## config.mk

```make
export PLATFORM = asap7
export DESIGN_NAME = physic_block_control_param
export DESIGN_NICKNAME = d
export VERILOG_FILES = /design/src/rtl/physic_block_control_param.sv
export SDC_FILE = /design/constraint.sdc
export NUM_CORES = 1
export LEC_CHECK = 0
export BUFFER_PORTS_ARGS = -buffer_cell BUFx2_ASAP7_75t_R
export CAP_MARGIN = 25
export CORE_UTILIZATION = 36
export CORNER = WC
export CTS_CLUSTER_DIAMETER = 10
export CTS_CLUSTER_SIZE = 16
export DETAILED_ROUTE_END_ITERATION = 10
export PLACE_DENSITY = 0.59
export SLEW_MARGIN = 20
export SYNTH_ARGS = -nofsm -noshare
export SYNTH_HDL_FRONTEND = slang
export SYNTH_SLANG_ARGS = --single-unit
```

## constraint.sdc

```tcl
# times in ps, capacitances in fF
create_clock -name iClock_SD -period 1502 [get_ports iClock_SD]
set_clock_uncertainty 15 [all_clocks]
set_input_delay 75.1 -clock iClock_SD [delete_from_list [all_inputs] [get_ports iClock_SD]]
set_output_delay 75.1 -clock iClock_SD [all_outputs]
set_load 1 [all_outputs]
```

## src/rtl/physic_block_control_param.sv

```systemverilog
// SD CMD-line physical-block controller: load/send, response wait with timeout, short/long capture.
// Optional build macro CMD_RETRY_EN re-sends the latched command up to MAX_RETRIES times on timeout.
module physic_block_control_param #(
   parameter int unsigned CMD_WIDTH      = 48,
   parameter int unsigned RESP_WIDTH     = 136,
   parameter int unsigned TIMEOUT_CYCLES = 64,
   parameter int unsigned MAX_RETRIES    = 2
) (
   input  logic                  iClock_SD,
   input  logic                  iReset,
   input  logic                  iStrobe_in,
   input  logic [CMD_WIDTH-1:0]  iCommand_from_CC,
   input  logic                  iNo_response,
   input  logic                  iLong_response,
   input  logic                  iTransmission_complete,
   input  logic                  iReception_complete,
   input  logic [RESP_WIDTH-1:0] iPad_response,
   input  logic                  iAck_in,
   input  logic                  iIdle_in,
   output logic [CMD_WIDTH-1:0]  oCommand_to_PTS,
   output logic                  oReset_wrapper,
   output logic                  oEnable_PTS_wrapper,
   output logic                  oEnable_STP_wrapper,
   output logic                  oPad_enable,
   output logic                  oPad_stable,
   output logic                  oLoad_send,
   output logic                  oStrobe_out,
   output logic                  oCommand_timeout,
   output logic [RESP_WIDTH-1:0] oResponse,
   output logic                  oAck_out
);

   localparam int unsigned TIMER_WIDTH = $clog2(TIMEOUT_CYCLES + 1);
   localparam logic [TIMER_WIDTH-1:0] TIMER_LAST = TIMER_WIDTH'(TIMEOUT_CYCLES - 1);
   localparam logic [TIMER_WIDTH-1:0] TIMER_MAX  = TIMER_WIDTH'(TIMEOUT_CYCLES);

   if (RESP_WIDTH < CMD_WIDTH || TIMEOUT_CYCLES < 2 || MAX_RETRIES > 255) begin : g_param_check
      $error("physic_block_control_param: illegal parameter combination");
   end

   typedef enum logic [2:0] {
      StReset,
      StIdle,
      StLoad,
      StSend,
      StWait,
      StDone,
      StAck
   } state_t;

   state_t                  state_q, state_d;
   logic [TIMER_WIDTH-1:0]  timer_q, timer_d;
   logic [CMD_WIDTH-1:0]    cmd_q, cmd_d;
   logic                    no_resp_q, no_resp_d;
   logic                    long_resp_q, long_resp_d;
   logic                    timeout_q, timeout_d;
   logic [RESP_WIDTH-1:0]   response_q, response_d;
   logic                    wrapper_rst_q, wrapper_rst_d;
   logic                    pts_en_q, pts_en_d;
   logic                    stp_en_q, stp_en_d;
   logic                    pad_en_q, pad_en_d;
   logic                    pad_stable_q, pad_stable_d;
   logic                    load_q, load_d;
   logic                    strobe_q, strobe_d;
   logic                    ack_q, ack_d;

`ifdef CMD_RETRY_EN
   localparam int unsigned RETRY_WIDTH = (MAX_RETRIES > 0) ? $clog2(MAX_RETRIES + 1) : 1;
   localparam logic [RETRY_WIDTH-1:0] RETRY_LIMIT = RETRY_WIDTH'(MAX_RETRIES);

   logic [RETRY_WIDTH-1:0]  retry_q, retry_d;

   always_ff @(posedge iClock_SD or posedge iReset) begin
      if (iReset) begin
         retry_q <= '0;
      end else begin
         retry_q <= retry_d;
      end
   end
`endif

   always_ff @(posedge iClock_SD or posedge iReset) begin
      if (iReset) begin
         state_q       <= StReset;
         timer_q       <= '0;
         cmd_q         <= '0;
         no_resp_q     <= 1'b0;
         long_resp_q   <= 1'b0;
         timeout_q     <= 1'b0;
         response_q    <= '0;
         wrapper_rst_q <= 1'b0;
         pts_en_q      <= 1'b0;
         stp_en_q      <= 1'b0;
         pad_en_q      <= 1'b0;
         pad_stable_q  <= 1'b0;
         load_q        <= 1'b0;
         strobe_q      <= 1'b0;
         ack_q         <= 1'b0;
      end else begin
         state_q       <= state_d;
         timer_q       <= timer_d;
         cmd_q         <= cmd_d;
         no_resp_q     <= no_resp_d;
         long_resp_q   <= long_resp_d;
         timeout_q     <= timeout_d;
         response_q    <= response_d;
         wrapper_rst_q <= wrapper_rst_d;
         pts_en_q      <= pts_en_d;
         stp_en_q      <= stp_en_d;
         pad_en_q      <= pad_en_d;
         pad_stable_q  <= pad_stable_d;
         load_q        <= load_d;
         strobe_q      <= strobe_d;
         ack_q         <= ack_d;
      end
   end

   always_comb begin
      state_d       = state_q;
      timer_d       = timer_q;
      cmd_d         = cmd_q;
      no_resp_d     = no_resp_q;
      long_resp_d   = long_resp_q;
      timeout_d     = timeout_q;
      response_d    = response_q;
      wrapper_rst_d = 1'b0;
`ifdef CMD_RETRY_EN
      retry_d       = retry_q;
`endif

      // Abort has priority over every state except the post-reset one.
      if (iIdle_in && state_q != StReset) begin
         state_d       = StIdle;
         wrapper_rst_d = 1'b1;
      end else begin
         unique case (state_q)
            StReset: begin
               state_d       = StIdle;
               wrapper_rst_d = 1'b1;
            end
            StIdle: begin
               if (iStrobe_in && !iAck_in) begin
                  cmd_d       = iCommand_from_CC;
                  no_resp_d   = iNo_response;
                  long_resp_d = iLong_response;
                  timeout_d   = 1'b0;
`ifdef CMD_RETRY_EN
                  retry_d     = '0;
`endif
                  state_d     = StLoad;
               end
            end
            StLoad: begin
               state_d = StSend;
            end
            StSend: begin
               if (iTransmission_complete) begin
                  if (no_resp_q) begin
                     state_d = StDone;
                  end else begin
                     timer_d = '0;
                     state_d = StWait;
                  end
               end
            end
            StWait: begin
               if (timer_q != TIMER_MAX) begin
                  timer_d = timer_q + TIMER_WIDTH'(1);
               end
               // Reception is tested first so it beats a simultaneous expiry.
               if (iReception_complete) begin
                  if (long_resp_q) begin
                     response_d = iPad_response;
                  end else begin
                     response_d = {{(RESP_WIDTH - CMD_WIDTH){1'b0}}, iPad_response[CMD_WIDTH-1:0]};
                  end
                  state_d = StDone;
               end else if (timer_q == TIMER_LAST) begin
`ifdef CMD_RETRY_EN
                  if (retry_q < RETRY_LIMIT) begin
                     retry_d       = retry_q + RETRY_WIDTH'(1);
                     wrapper_rst_d = 1'b1;
                     state_d       = StLoad;
                  end else begin
                     timeout_d = 1'b1;
                     state_d   = StDone;
                  end
`else
                  timeout_d = 1'b1;
                  state_d   = StDone;
`endif
               end
            end
            StDone: begin
               if (iAck_in) begin
                  state_d = StAck;
               end
            end
            StAck: begin
               state_d = StIdle;
            end
            default: begin
               state_d = StIdle;
            end
         endcase
      end

      // Outputs are registered, decoded from the state being entered.
      load_d        = (state_d == StLoad);
      pad_en_d      = (state_d == StLoad) || (state_d == StSend);
      pts_en_d      = (state_d == StLoad) || (state_d == StSend);
      pad_stable_d  = (state_d == StWait);
      stp_en_d      = (state_d == StWait);
      strobe_d      = (state_d == StDone);
      ack_d         = (state_d == StAck);
      wrapper_rst_d = wrapper_rst_d || ack_d;
   end

   assign oCommand_to_PTS     = cmd_q;
   assign oReset_wrapper      = wrapper_rst_q;
   assign oEnable_PTS_wrapper = pts_en_q;
   assign oEnable_STP_wrapper = stp_en_q;
   assign oPad_enable         = pad_en_q;
   assign oPad_stable         = pad_stable_q;
   assign oLoad_send          = load_q;
   assign oStrobe_out         = strobe_q;
   assign oCommand_timeout    = timeout_q;
   assign oResponse           = response_q;
   assign oAck_out            = ack_q;

endmodule

```

Word level (Yosys, flattened, before mapping)
Cells that the tools add are included.
Widths: inputs -> output; s select.
{"block": "word_totals", "rom_bits": 0, "n_memories": 0, "in_bits": 193, "latch_bits": 0, "word_cells": 65, "regBits": 203, "out_inout_bits": 193, "mem_bits_rw": 0}
{"block": "op_classes", "reduce_logical": 13, "n_div": 0, "eq_ne": 18, "n_mux": 19, "shift": 0, "magnitude_cmp": 0, "bitwise_logic": 1, "multipliers": 0, "addsub": 1}
{"op": "$mux 136", "n": 1}
{"op": "$mux 7", "n": 3}
{"op": "$mux 3", "n": 6}
{"op": "$eq 3x3->1 const B", "n": 5}
{"op": "$pmux 3 s5", "n": 1}
{"op": "$pmux 7 s2", "n": 1}
{"op": "$eq 3x2->1 const B", "n": 4}
{"op": "$ne 2x2->1 const B", "n": 6}
{"op": "$reduce_and 5->1", "n": 2}
{"op": "$add 7x1->7 const B", "n": 1}
{"op": "$eq 7x6->1 const B", "n": 1}
{"op": "$ne 7x7->1 const B", "n": 1}
{"op": "$mux 1", "n": 6}
{"op": "$reduce_and 3->1", "n": 2}
{"op": "$reduce_bool 2->1", "n": 2}
{"op": "$eq 3x1->1 const B", "n": 1}
{"op": "$logic_not 3->1", "n": 1}
{"op": "$reduce_bool 3->1", "n": 1}
{"op": "$logic_and 1x1->1", "n": 2}
{"op": "$logic_or 1x1->1", "n": 2}
{"op": "$pmux 1 s2", "n": 1}
{"op": "$logic_not 1->1", "n": 1}
{"op": "$not 1->1", "n": 1}

Longest topological paths before layout
Gate-level depths: netlist (run 1).
{"block": "logic_depth", "depth_word": 7, "mapped_depth": 8, "mapped_depth_nobuf": 5}

Worst setup path after synthesis (run 1)
OpenSTA, ideal clock, no wires.
{"block": "synth_timing", "path_type": "reg-to-reg", "from": "register state_q[2]", "to": "register response_q[135] (netlist: oResponse[135])", "n_path_buf": 3, "stages_incl_launch_ff": 9, "setup_time_ps": 33.9, "setup_slack_ps": 1077.7, "period_less_slack_ps": 424.3, "arrival_ps": 375.4, "required_time_ps": 1453.1, "path_cell_list": "DFFASRHQNx1 -> BUFx4f -> INVx2 -> AND3x1 -> AND3x1 -> BUFx4f -> BUFx2 -> AND3x1 -> AO21x2"}
{"block": "synth_via", "elab_chain_len": 4, "word_cells_on_any_way": 5, "classes_between": "eq/ne (1); bitwise (1); reduce/logical (3)"}
{"element": "start, declared", "line": "51", "rtl": "state_t state_q, state_d;"}
{"element": "start signal, assigned", "line": "84", "rtl": "state_q <= StReset;"}
{"element": "start signal, assigned", "line": "100", "rtl": "state_q <= state_d;"}
{"element": "$reduce_bool 3->1", "line": "132", "rtl": "if (iIdle_in && state_q != StReset) begin"}
{"element": "$logic_and 1x1->1", "line": "132"}
{"element": "$not 1->1 (no source line)"}
{"element": "$reduce_and 3->1 (no source line) (*)"}
{"element": "end signal, assigned", "line": "106", "rtl": "response_q <= response_d;"}
{"element": "end, declared", "line": "57", "rtl": "logic [RESP_WIDTH-1:0] response_q, response_d;"}
Every way passes the cells marked *; elsewhere a longest branch is shown, timed or not.
A chain may end at the register's enable or synchronous reset.

Worst setup path in the final report (run 1)
{"block": "layout_timing", "from": "register state_q[1]", "to": "register response_q[2] (netlist: oResponse[2])"}
The elaborated chain is that of the path after synthesis.

==> flow_metrics.py, run 1 <==
metrics = {
    "status": {
        "status": "completed",
    },
    "critical_path": {
        "crit_required_ps": 1587,
        "critPathMaxFanout": 79,
        "arrival_ps": 875,
        "end_kind": "flip-flop",
        "crit_type": "reg -> reg",
        "cp-start-kind": "flip-flop",
    },
    "logic_synthesis": {
        "synth_top_area_frac": 0.578,
        "yosysTopAreaCell": "DFFASRHQNx1",
        "synth_area_leaders": "DFFASRHQNx1 58%, OA21x2 7.9%, INVx1 6.9%, OR2x2 6.5%, AND3x1 6.2%",
        "yosysSeqAreaShare": 0.578,
        "synth_area_sq_um": 133,
        "ys_seq_elements": 203,
        "synthDistinctLibCells": 29,
        "syn_inst": 915,
        "syn_avg_cell_area_sq_um": 0.146,
        "ys_warn_count": 1,
    },
    "route": {
        "ant_nets": 0,
        "wl_um": 3820,
        "drt-initial-drc-count": 207,
        "wl_m2_um": 1320,
        "routedWlPerCell_um": 1.94,
        "dr.pass1.iters": 4,
        "wl_m4_um": 523,
        "drcViolationCount": 0,
        "viasPerCell": 6.05,
        "dr_wl_m3_um": 1790,
        "maxUsedRoutingLayer": "M5",
        "vias": 11900,
    },
    "placement": {
        "gp_congestion": 0.557,
        "dp_hpwl_um": 2550,
        "numPortBuffers": 385,
        "dp_slack_ps": 702,
    },
    "die": {
        "die-area_sq_um": 451,
        "num_rows": 70,
        "core_area_sq_um": 362,
        "die_x_um": 21.2,
        "initial_core_util": 0.368,
        "io_pins": 386,
        "fp.dieH_um": 21.2,
    },
    "min_path": {
        "holdCritPathClass": "in -> reg",
    },
    "sta": {
        "max_freq_mhz": 1270,
        "setup_viol": 0,
        "post-route-period-util": 0.526,
        "drv_slew": 0,
        "worst_pin_slew_ps": 260,
        "grt_setup_unrepaired": "false",
        "fin_ws_ps": 712,
        "slew_headroom": 0.189,
        "period_needed_ps": 790,
        "finalSetupTns_ps": 0,
        "hold_viol": 0,
    },
    "pwr": {
        "cellPowerDensity_mw_per_mm2": 2010,
        "ir_drop_mv": 0.680,
        "p_leak_nw": 2250,
    },
    "clock_network": {
        "cts_buffers": 16,
        "ctsLongestPathBuffers": 3,
        "cts_root_buffer": "BUFx4",
        "cts_max_level": 1,
        "clock-sinks": 203,
        "clk_pin_slew_ps": 30,
        "postCtsSetupBuffers": 0,
        "clkLatencyLatePin_ps": 133,
        "cts_tree": "built",
    },
    "cells_and_area": {
        "drive_above_1_share": 0.563,
        "syn_to_final_growth_pct": 50.1,
        "finish.net_count": 2020,
        "fill_cells": 1760,
        "diodes": 0,
    },
    "flow_run": {
        "drv_cap": 0,
    },
    "global_route": {
        "track_usage": 0.0961,
        "grt_pass1_vias": 10700,
        "grt_max_degree": 88,
        "overflow": 0,
        "grt_pass1_wl_um": 5680,
    },
}
==> cells in the final DEF (no fill, tap or decap), types with 2 or more instances in the layout <==
master,Yosys,final
BUFx2,23,741
INVx1,209,207
DFFASRHQNx1,203,203
TIEHIx1,1,203
OA21x2,103,103
OR2x2,99,99
AND3x1,95,95
AO21x1,52,52
AO21x2,42,42
BUFx8,0,14
OR4x1,9,9
OR3x1,8,8
OA211x2,5,5
NOR2x1,5,5
OAI21x1,4,4
INVx2,3,3
INVx3,1,3
AND5x1,3,3
NAND2x1,3,3
AND2x2,3,3
BUFx4,0,3
BUFx16f,0,3
AND4x1,2,2
BUFx10,0,2
BUFx12f,1,2
BUFx5,0,2
BUFx3,26,2
==> per-stage QoR <==
stage          utilization  total power [mW]  hold WS, ps  area, sq um  std cells
6_report             0.552             0.402         10.4          200       1968
5_1_grt              0.552             0.418       -0.351          200       1968
4_1_cts              0.529             0.400        0.231          192       1873
3_5_place_dp         0.468             0.323         84.8          170       1591
3_3_place_gp         0.468             0.322         84.2          170       1591
2_1_floorplan            -             0.268         74.9          142       1117
==> timing repair <==
action,in CTS,in global routing
gates resized for setup,0,0
hold buffers,263,88
hold endpoints to repair,256,94
endpoints found under the setup margin,0,0
==> sequential cells by signal, indices dropped and copies added, names as in the netlist, 3 cells and up <==
register,flops
oCommand_to_PTS,48
oResponse,136
timer_q,7
state_q,3
==> Yosys cell counts (all sizes together) <==
master and n:
OR5 1, AND3 95, NOR2 5, TIEHI 1, AND5 3, OAI21 4, NAND2 3, DFFASRHQN 203
BUF 60, AO221 1, OAI22 1, AOI211 1, OA21 103, INV 213, OA211 5, OR2 99
AO21 94, AND4 2, OR4 9, OA22 1, AND2 3, OR3 8
==> critical path, stage by stage (launching register included) <==
cell         delay, ps
DFFASRHQNx1        139
INVx2               41
OR3x1               80
OR3x1              128
BUFx5              121
BUFx3              118
OR2x2               60
OA21x2              33
==> power by group <==
| part | switching [mW] | total (mW) | internal (mW) | leakage [nW] |
|---|---|---|---|---|
| Sequential | 0.0151 | 0.170 | 0.155 | 429 |
| Clock | 0.0387 | 0.0670 | 0.0282 | 53.2 |
| Combinational | 0.0769 | 0.165 | 0.0862 | 1760 |
==> cell families (layout without fill, tap and decap cells) <==
group	after synthesis	in the layout	synth area share
buffers and inverters	273	984	0.112
AND/OR/NAND/NOR	228	228	0.152
AO/OA/AOI/OAI	210	210	0.158
flip-flops	203	203	0.578
other	1	203	0.000328
==> layer usage <==
layer / global-route usage / up-vias
M3: 0.186 / 903
M1: - / 4448
M7: 0 / -
M4: 0.0448 / 220
M6: 0 / 0
M2: 0.215 / 6328
M5: 0.0282 / 0
==> cell type report <==
type                    count  area [sq um]  share of cell area
repair buffers            752          56.4               0.282
clock buffers              18          2.83              0.0141
well taps                 140          4.08              0.0204
tie cells                 203          8.88              0.0444
multi-input cells         438          41.2               0.206
clock inverters             1        0.0729            0.000365
inverters                 213          9.46              0.0473
flip-flops and latches    203          77.0               0.385
==> final timing paths <==
kind                                startpoint                   to  slack [ps]  depth (start not counted)
setup / recovery                    state_q[1]         oResponse[2]         712                          7
hold reg to reg                     timer_q[5]           timer_q[5]          84                          1
hold / removal             iCommand_from_CC[8]   oCommand_to_PTS[8]          10                          4
min in group asynchronous               iReset   oCommand_to_PTS[4]          22                          5
max in group asynchronous               iReset  oCommand_to_PTS[43]        1292                          6
setup reg to reg                    state_q[1]         oResponse[2]         712                          7
Note: power is estimated with default switching activity, not from simulation.
==> inputs of run 2 (changes only) <==
==> constraint.sdc (replaced) <==
# times in ps, capacitances in fF
create_clock -name iClock_SD -period 770 [get_ports iClock_SD]
set_clock_uncertainty 15 [all_clocks]
set_input_delay 38.5 -clock iClock_SD [delete_from_list [all_inputs] [get_ports iClock_SD]]
set_output_delay 38.5 -clock iClock_SD [all_outputs]
set_load 1 [all_outputs]
==> run 2 against run 1 <==
  * Sequential cell count unchanged
  * Die area is the same
  * Global-route usage barely moved
  * Worst setup slack lost 580 ps
  * Maximum frequency rose by 23%
  * Clock power is 100% higher
  * Design area is 8.1% higher
  * Non-clock buffer count rose by 221
  * Final cell count increased by 11%
  * Sequential power rose by 95%
  * Utilization is 4.5 points higher
  * First-iteration DRC count up 5.8%
  * Largest power group is now combinational logic
==> flow_metrics.py, run 2 (synthesis gave the netlist of run 1 again) <==
metrics = {
    "sta": {
        "drv_slew": 0,
        "hold_viol": 0,
        "period_needed_ps": 640,
        "post-route-period-util": 0.831,
        "finalSetupTns_ps": 0,
        "setup_viol": 0,
        "max_freq_mhz": 1560,
        "grt_setup_unrepaired": "false",
        "worst_pin_slew_ps": 297,
        "slew_headroom": 0.0710,
        "fin_ws_ps": 130,
    },
    "die": {
        "io_pins": 386,
        "num_rows": 70,
        "die_x_um": 21.2,
        "initial_core_util": 0.368,
        "fp.dieH_um": 21.2,
        "core_area_sq_um": 362,
        "die-area_sq_um": 451,
    },
    "critical_path": {
        "worstReg2RegEnd": "oResponse[5]",
        "crit_chain": "INVx2, OR3x1, OR3x1, BUFx6f, OR2x2, BUFx2, OA21x2",
        "critPathMaxFanout": 97,
        "end_kind": "flip-flop",
        "critical_path.top_delay_family": "simple AND/OR/NAND/NOR gates",
        "crit_path_top_delay_cell": "DFFASRHQNx1",
        "crit_type": "reg -> reg",
        "ff2ff_setup_slack_ps": 130,
        "crit_cells": 7,
        "reg2reg_depth": 7,
        "reg2reg_from": "state_q[1]",
        "arrival_ps": 726,
        "worst-path-buf-inv": 3,
        "cpPeakStageDelay_ps": 138,
        "path_common_cell": "OR3x1",
        "cp-start-kind": "flip-flop",
        "crit_required_ps": 856,
    },
    "pwr": {
        "p_leak_nw": 2620,
        "cellPowerDensity_mw_per_mm2": 3710,
        "ir_drop_mv": 1.33,
    },
    "global_route": {
        "grt_pass1_wl_um": 5650,
        "grt_max_degree": 98,
        "track_usage": 0.0957,
        "grt_pass1_vias": 10900,
        "overflow": 0,
    },
    "clock_network": {
        "cts_resized": 0,
        "clock-sinks": 203,
        "cts_root_buffer": "BUFx4",
        "ctsLongestPathBuffers": 3,
        "cts_tree": "built",
        "cts_buffers": 16,
        "clk_pin_slew_ps": 29,
        "cts_max_level": 1,
        "ctsHoldBuffers": 324,
        "postCtsSetupBuffers": 0,
        "clkLatencyLatePin_ps": 132,
    },
    "placement": {
        "dp_slack_ps": 211,
        "gp_congestion": 0.563,
        "dpl-instance-area_sq_um": 170,
        "dp_hpwl_um": 2480,
        "dp.cells": 1592,
        "numPortBuffers": 385,
    },
    "cells_and_area": {
        "layout_common_cells": "961 x BUFx2, 207 x INVx1, 203 x DFFASRHQNx1, 203 x TIEHIx1, 103 x OA21x2",
        "layout_commonest_cell": "BUFx2",
        "finish.instance_area_sq_um": 216,
        "finish.net_count": 2241,
        "syn_to_final_growth_pct": 62.3,
        "largest_reg_flops": 136,
        "drive_above_1_share": 0.611,
        "fin_util": 0.597,
        "fin_cells": 2189,
        "diodes": 0,
    },
    "route": {
        "viasPerCell": 5.84,
        "dr.pass1.iters": 4,
        "ant_nets": 0,
        "wl_um": 3930,
        "vias": 12800,
        "drt-initial-drc-count": 219,
        "routedWlPerCell_um": 1.80,
        "drcViolationCount": 0,
    },
    "flow_run": {
        "drv_cap": 0,
    },
    "min_path": {
        "holdCritPathClass": "in -> reg",
        "min_path_cells": 6,
        "min_to": "oStrobe_out",
        "hp-start": "iTransmission_complete",
    },
    "status": {
        "status": "completed",
    },
}
## run 2: final cells by class
cell class | instances | area (sq um)
flip-flops and latches | 203 | 77.0
clock buffers | 19 | 3.13
tie cells | 203 | 8.88
multi-input cells | 438 | 41.2
repair buffers | 973 | 72.4
inverters | 213 | 9.49
fillers | 1856 | 146
well taps | 140 | 4.08
## run 2: worst max path at each step
stage / from / endpoint / slack, ps
floorplan: iReset / long_resp_q / 240
global placement: state_q[1] / oResponse[47] / 219
detailed placement: state_q[1] / oResponse[42] / 211
CTS: state_q[1] / oResponse[9] / 182
global route: state_q[1] / oResponse[5] / 135
finish: state_q[1] / oResponse[5] / 130
## run 2: stage by stage
stage	total power, mW	hold slack [ps]
floorplan	0.521	38.3
global placement	0.628	64.0
detailed placement	0.628	64.5
CTS	0.781	-59.7
global route	0.835	2.73
finish	0.802	12.2
## run 2: power breakdown
part           internal (mW)  total [mW]  switching [mW]
registers              0.302       0.332          0.0295
logic                  0.179       0.334           0.153
clock network         0.0613       0.136          0.0745
total                  0.543       0.802           0.257
## run 2: layer usage
layer | GRT usage | vias up | wire length [um]
M1 | - | 4890 | -
M2 | 0.217 | 6740 | 1330
M3 | 0.180 | 938 | 1840
M4 | 0.0447 | 217 | 539
M5 | 0.0323 | 0 | 214
M6 | 0 | 0 | 0
M7 | 0 | - | 0
## run 2: worst reg2reg max path, delay by kind of cell, from the launching register on
family	cells	stage delay (ps)
simple gates	3	292
compound gates	1	32
buf+inv	3	136
flops	1	138
==> inputs of run 3 (changes only) <==
--- a/config.mk
+++ b/config.mk
@@ -12,7 +12,7 @@
 export CTS_CLUSTER_DIAMETER = 10
 export CTS_CLUSTER_SIZE = 16
 export DETAILED_ROUTE_END_ITERATION = 10
-export PLACE_DENSITY = 0.59
+export PLACE_DENSITY = 0.61
 export SLEW_MARGIN = 20
 export SYNTH_ARGS = -nofsm -noshare
 export SYNTH_HDL_FRONTEND = slang
==> constraint.sdc (replaced) <==
# times in ps, capacitances in fF
create_clock -name iClock_SD -period 530 [get_ports iClock_SD]
set_clock_uncertainty 15 [all_clocks]
set_input_delay 26.5 -clock iClock_SD [delete_from_list [all_inputs] [get_ports iClock_SD]]
set_output_delay 26.5 -clock iClock_SD [all_outputs]
set_load 1 [all_outputs]
==> run 3 against run 2 <==
  * Register-to-register slack worse by 120 ps
  * Utilization is 1.5 points higher
  * Sequential power grew 45%
  * Critical endpoint is now oResponse[128]
  * Clock-buffer cell count decreased by 1
  * Via count increased by 5.9%
  * Worst hold slack got worse by 5.1 ps
==> flow_metrics.py, run 3 (synthesis gave the netlist of run 1 again) <==
metrics = {
    "route": {
        "drt-initial-drc-count": 229,
        "ant_nets": 0,
        "drcViolationCount": 0,
        "vias": 13500,
        "viasPerCell": 5.97,
        "dr.pass1.iters": 4,
        "dr_wl_m3_um": 2070,
        "wl_m4_um": 590,
        "wl_um": 4280,
        "routedWlPerCell_um": 1.89,
        "wl_m2_um": 1380,
    },
    "critical_path": {
        "crit_path_top_delay_cell": "DFFASRHQNx1",
        "crit_type": "reg -> reg",
        "worstReg2RegEnd": "oResponse[128]",
        "critPathMaxFanout": 45,
        "ff2ff_setup_slack_ps": 7,
        "critical_path.top_delay_family": "buffers and inverters",
        "arrival_ps": 606,
        "cpPeakStageDelay_ps": 123,
        "crit_required_ps": 613,
        "crit_chain": "INVx2, AND3x1, AND3x1, BUFx6f, BUFx12f, AND3x1, BUFx2, AO21x1, BUFx2",
        "end_kind": "flip-flop",
        "worst-path-buf-inv": 5,
        "path_common_cell": "AND3x1",
        "reg2reg_from": "state_q[2]",
        "cp-start-kind": "flip-flop",
        "reg2reg_depth": 9,
        "crit_start": "state_q[2]",
    },
    "die": {
        "core_area_sq_um": 362,
        "fp.dieH_um": 21.2,
        "io_pins": 386,
        "initial_core_util": 0.368,
        "die_x_um": 21.2,
        "die-area_sq_um": 451,
        "num_rows": 70,
    },
    "pwr": {
        "cellPowerDensity_mw_per_mm2": 5310,
        "p_leak_nw": 2740,
        "ir_drop_mv": 2.12,
        "pwr-share-comb": 0.430,
        "switching_power_mw": 0.385,
        "power_frac_clock": 0.160,
        "seqPwrFrac": 0.409,
        "p_int_mw": 0.788,
        "power.share.switching": 0.327,
    },
    "sta": {
        "hold_viol": 0,
        "max_freq_mhz": 1910,
        "drv_slew": 0,
        "worst_pin_slew_ps": 227,
        "period_needed_ps": 523,
        "slew_headroom": 0.290,
        "setup_viol": 0,
        "post-route-period-util": 0.986,
        "whs_ps": 7.03,
    },
    "clock_network": {
        "cts_root_buffer": "BUFx4",
        "clk_pin_slew_ps": 30,
        "cts_tree": "built",
        "ctsLongestPathBuffers": 3,
        "cts_buffers": 16,
        "clock-sinks": 203,
        "clkLatencyLatePin_ps": 131,
        "cts_max_level": 1,
    },
    "placement": {
        "gp_congestion": 0.568,
        "numPortBuffers": 385,
        "dp_hpwl_um": 2600,
    },
    "cells_and_area": {
        "largest_reg_flops": 136,
        "syn_to_final_growth_pct": 66.4,
        "fill_cells": 1675,
        "diodes": 0,
        "fin_util": 0.612,
        "drive_above_1_share": 0.625,
        "layout_common_cells": "1035 x BUFx2, 207 x INVx1, 203 x DFFASRHQNx1, 203 x TIEHIx1, 103 x OA21x2",
        "layout_commonest_cell": "BUFx2",
        "finish.net_count": 2321,
    },
    "min_path": {
        "min_path_cells": 6,
        "min_to": "oResponse[119]",
        "holdCritPathClass": "in -> reg",
        "hp-start": "iPad_response[119]",
    },
    "flow_run": {
        "drv_cap": 0,
    },
    "global_route": {
        "grt_max_degree": 80,
        "track_usage": 0.0992,
        "overflow": 0,
        "grt_pass1_vias": 11200,
        "grt_pass1_wl_um": 5840,
    },
    "status": {
        "status": "completed",
    },
}
-- run 3: power groups by stage --
stage / logic [mW] / clock network (mW) / registers [mW]
floorplan: 0.274 / 0 / 0.482
global placement: 0.432 / 0 / 0.486
detailed placement: 0.433 / 0 / 0.487
CTS: 0.465 / 0.193 / 0.480
global route: 0.531 / 0.202 / 0.486
finish: 0.506 / 0.188 / 0.482
-- run 3: area by class of cell --
class                   count  area [sq um]  share of cell area
repair buffers           1053          78.0               0.352
flip-flops and latches    203          77.0               0.347
multi-input cells         438          41.2               0.186
inverters                 213          9.49              0.0428
tie cells                 203          8.88              0.0401
well taps                 140          4.08              0.0184
clock buffers              18          2.83              0.0128
clock inverters             1        0.0729            0.000329
-- run 3: worst register-to-register path: stages, from the launching register on --
cell	delay (ps)
DFFASRHQNx1	123
INVx2	38
AND3x1	51
AND3x1	44
BUFx6f	37
BUFx12f	41
AND3x1	58
BUFx2	29
AO21x1	24
BUFx2	29
-- run 3: per-stage QoR --
step           power [mW]  setup slack [ps]  area [sq um]  instances  setup TNS [ps]
5_1_grt              1.22             -3.22           222       2269           -7.73
6_report             1.18              7.35           222       2269               0
2_1_floorplan       0.756              12.2           142       1117               0
3_3_place_gp        0.918              63.0           172       1607               0
4_1_cts              1.14              3.94           198       1952               0
3_5_place_dp        0.920              57.7           172       1607               0
-- run 3: layer usage --
| layer | global-route usage | part of all wire | vias to the layer above |
|---|---|---|---|
| M1 | - | - | 5050 |
| M2 | 0.213 | 0.32 | 7150 |
| M3 | 0.194 | 0.48 | 1106 |
| M4 | 0.0464 | 0.14 | 232 |
| M5 | 0.0347 | 0.054 | 2 |
| M6 | 0 | 0 | 2 |
| M7 | 0.000992 | 0.00093 | - |
-- run 3: repair_timing --
item | 4_1_cts | 5_1_grt
hold buffers | 326 | 316
setup buffers | 0 | 1
setup endpoints to repair | 0 | 24
endpoints found under the hold margin | 281 | 135
-- run 3: how the worst max path moves through the flow --
stage / endpoint / slack [ps] / cells past startpoint
global route: oCommand_to_PTS[26] / -3 / 7
floorplan: long_resp_q / 12 / 1
CTS: oResponse[128] / 4 / 9
global placement: oResponse[128] / 63 / 7
finish: oResponse[128] / 7 / 9
detailed placement: oResponse[128] / 58 / 7
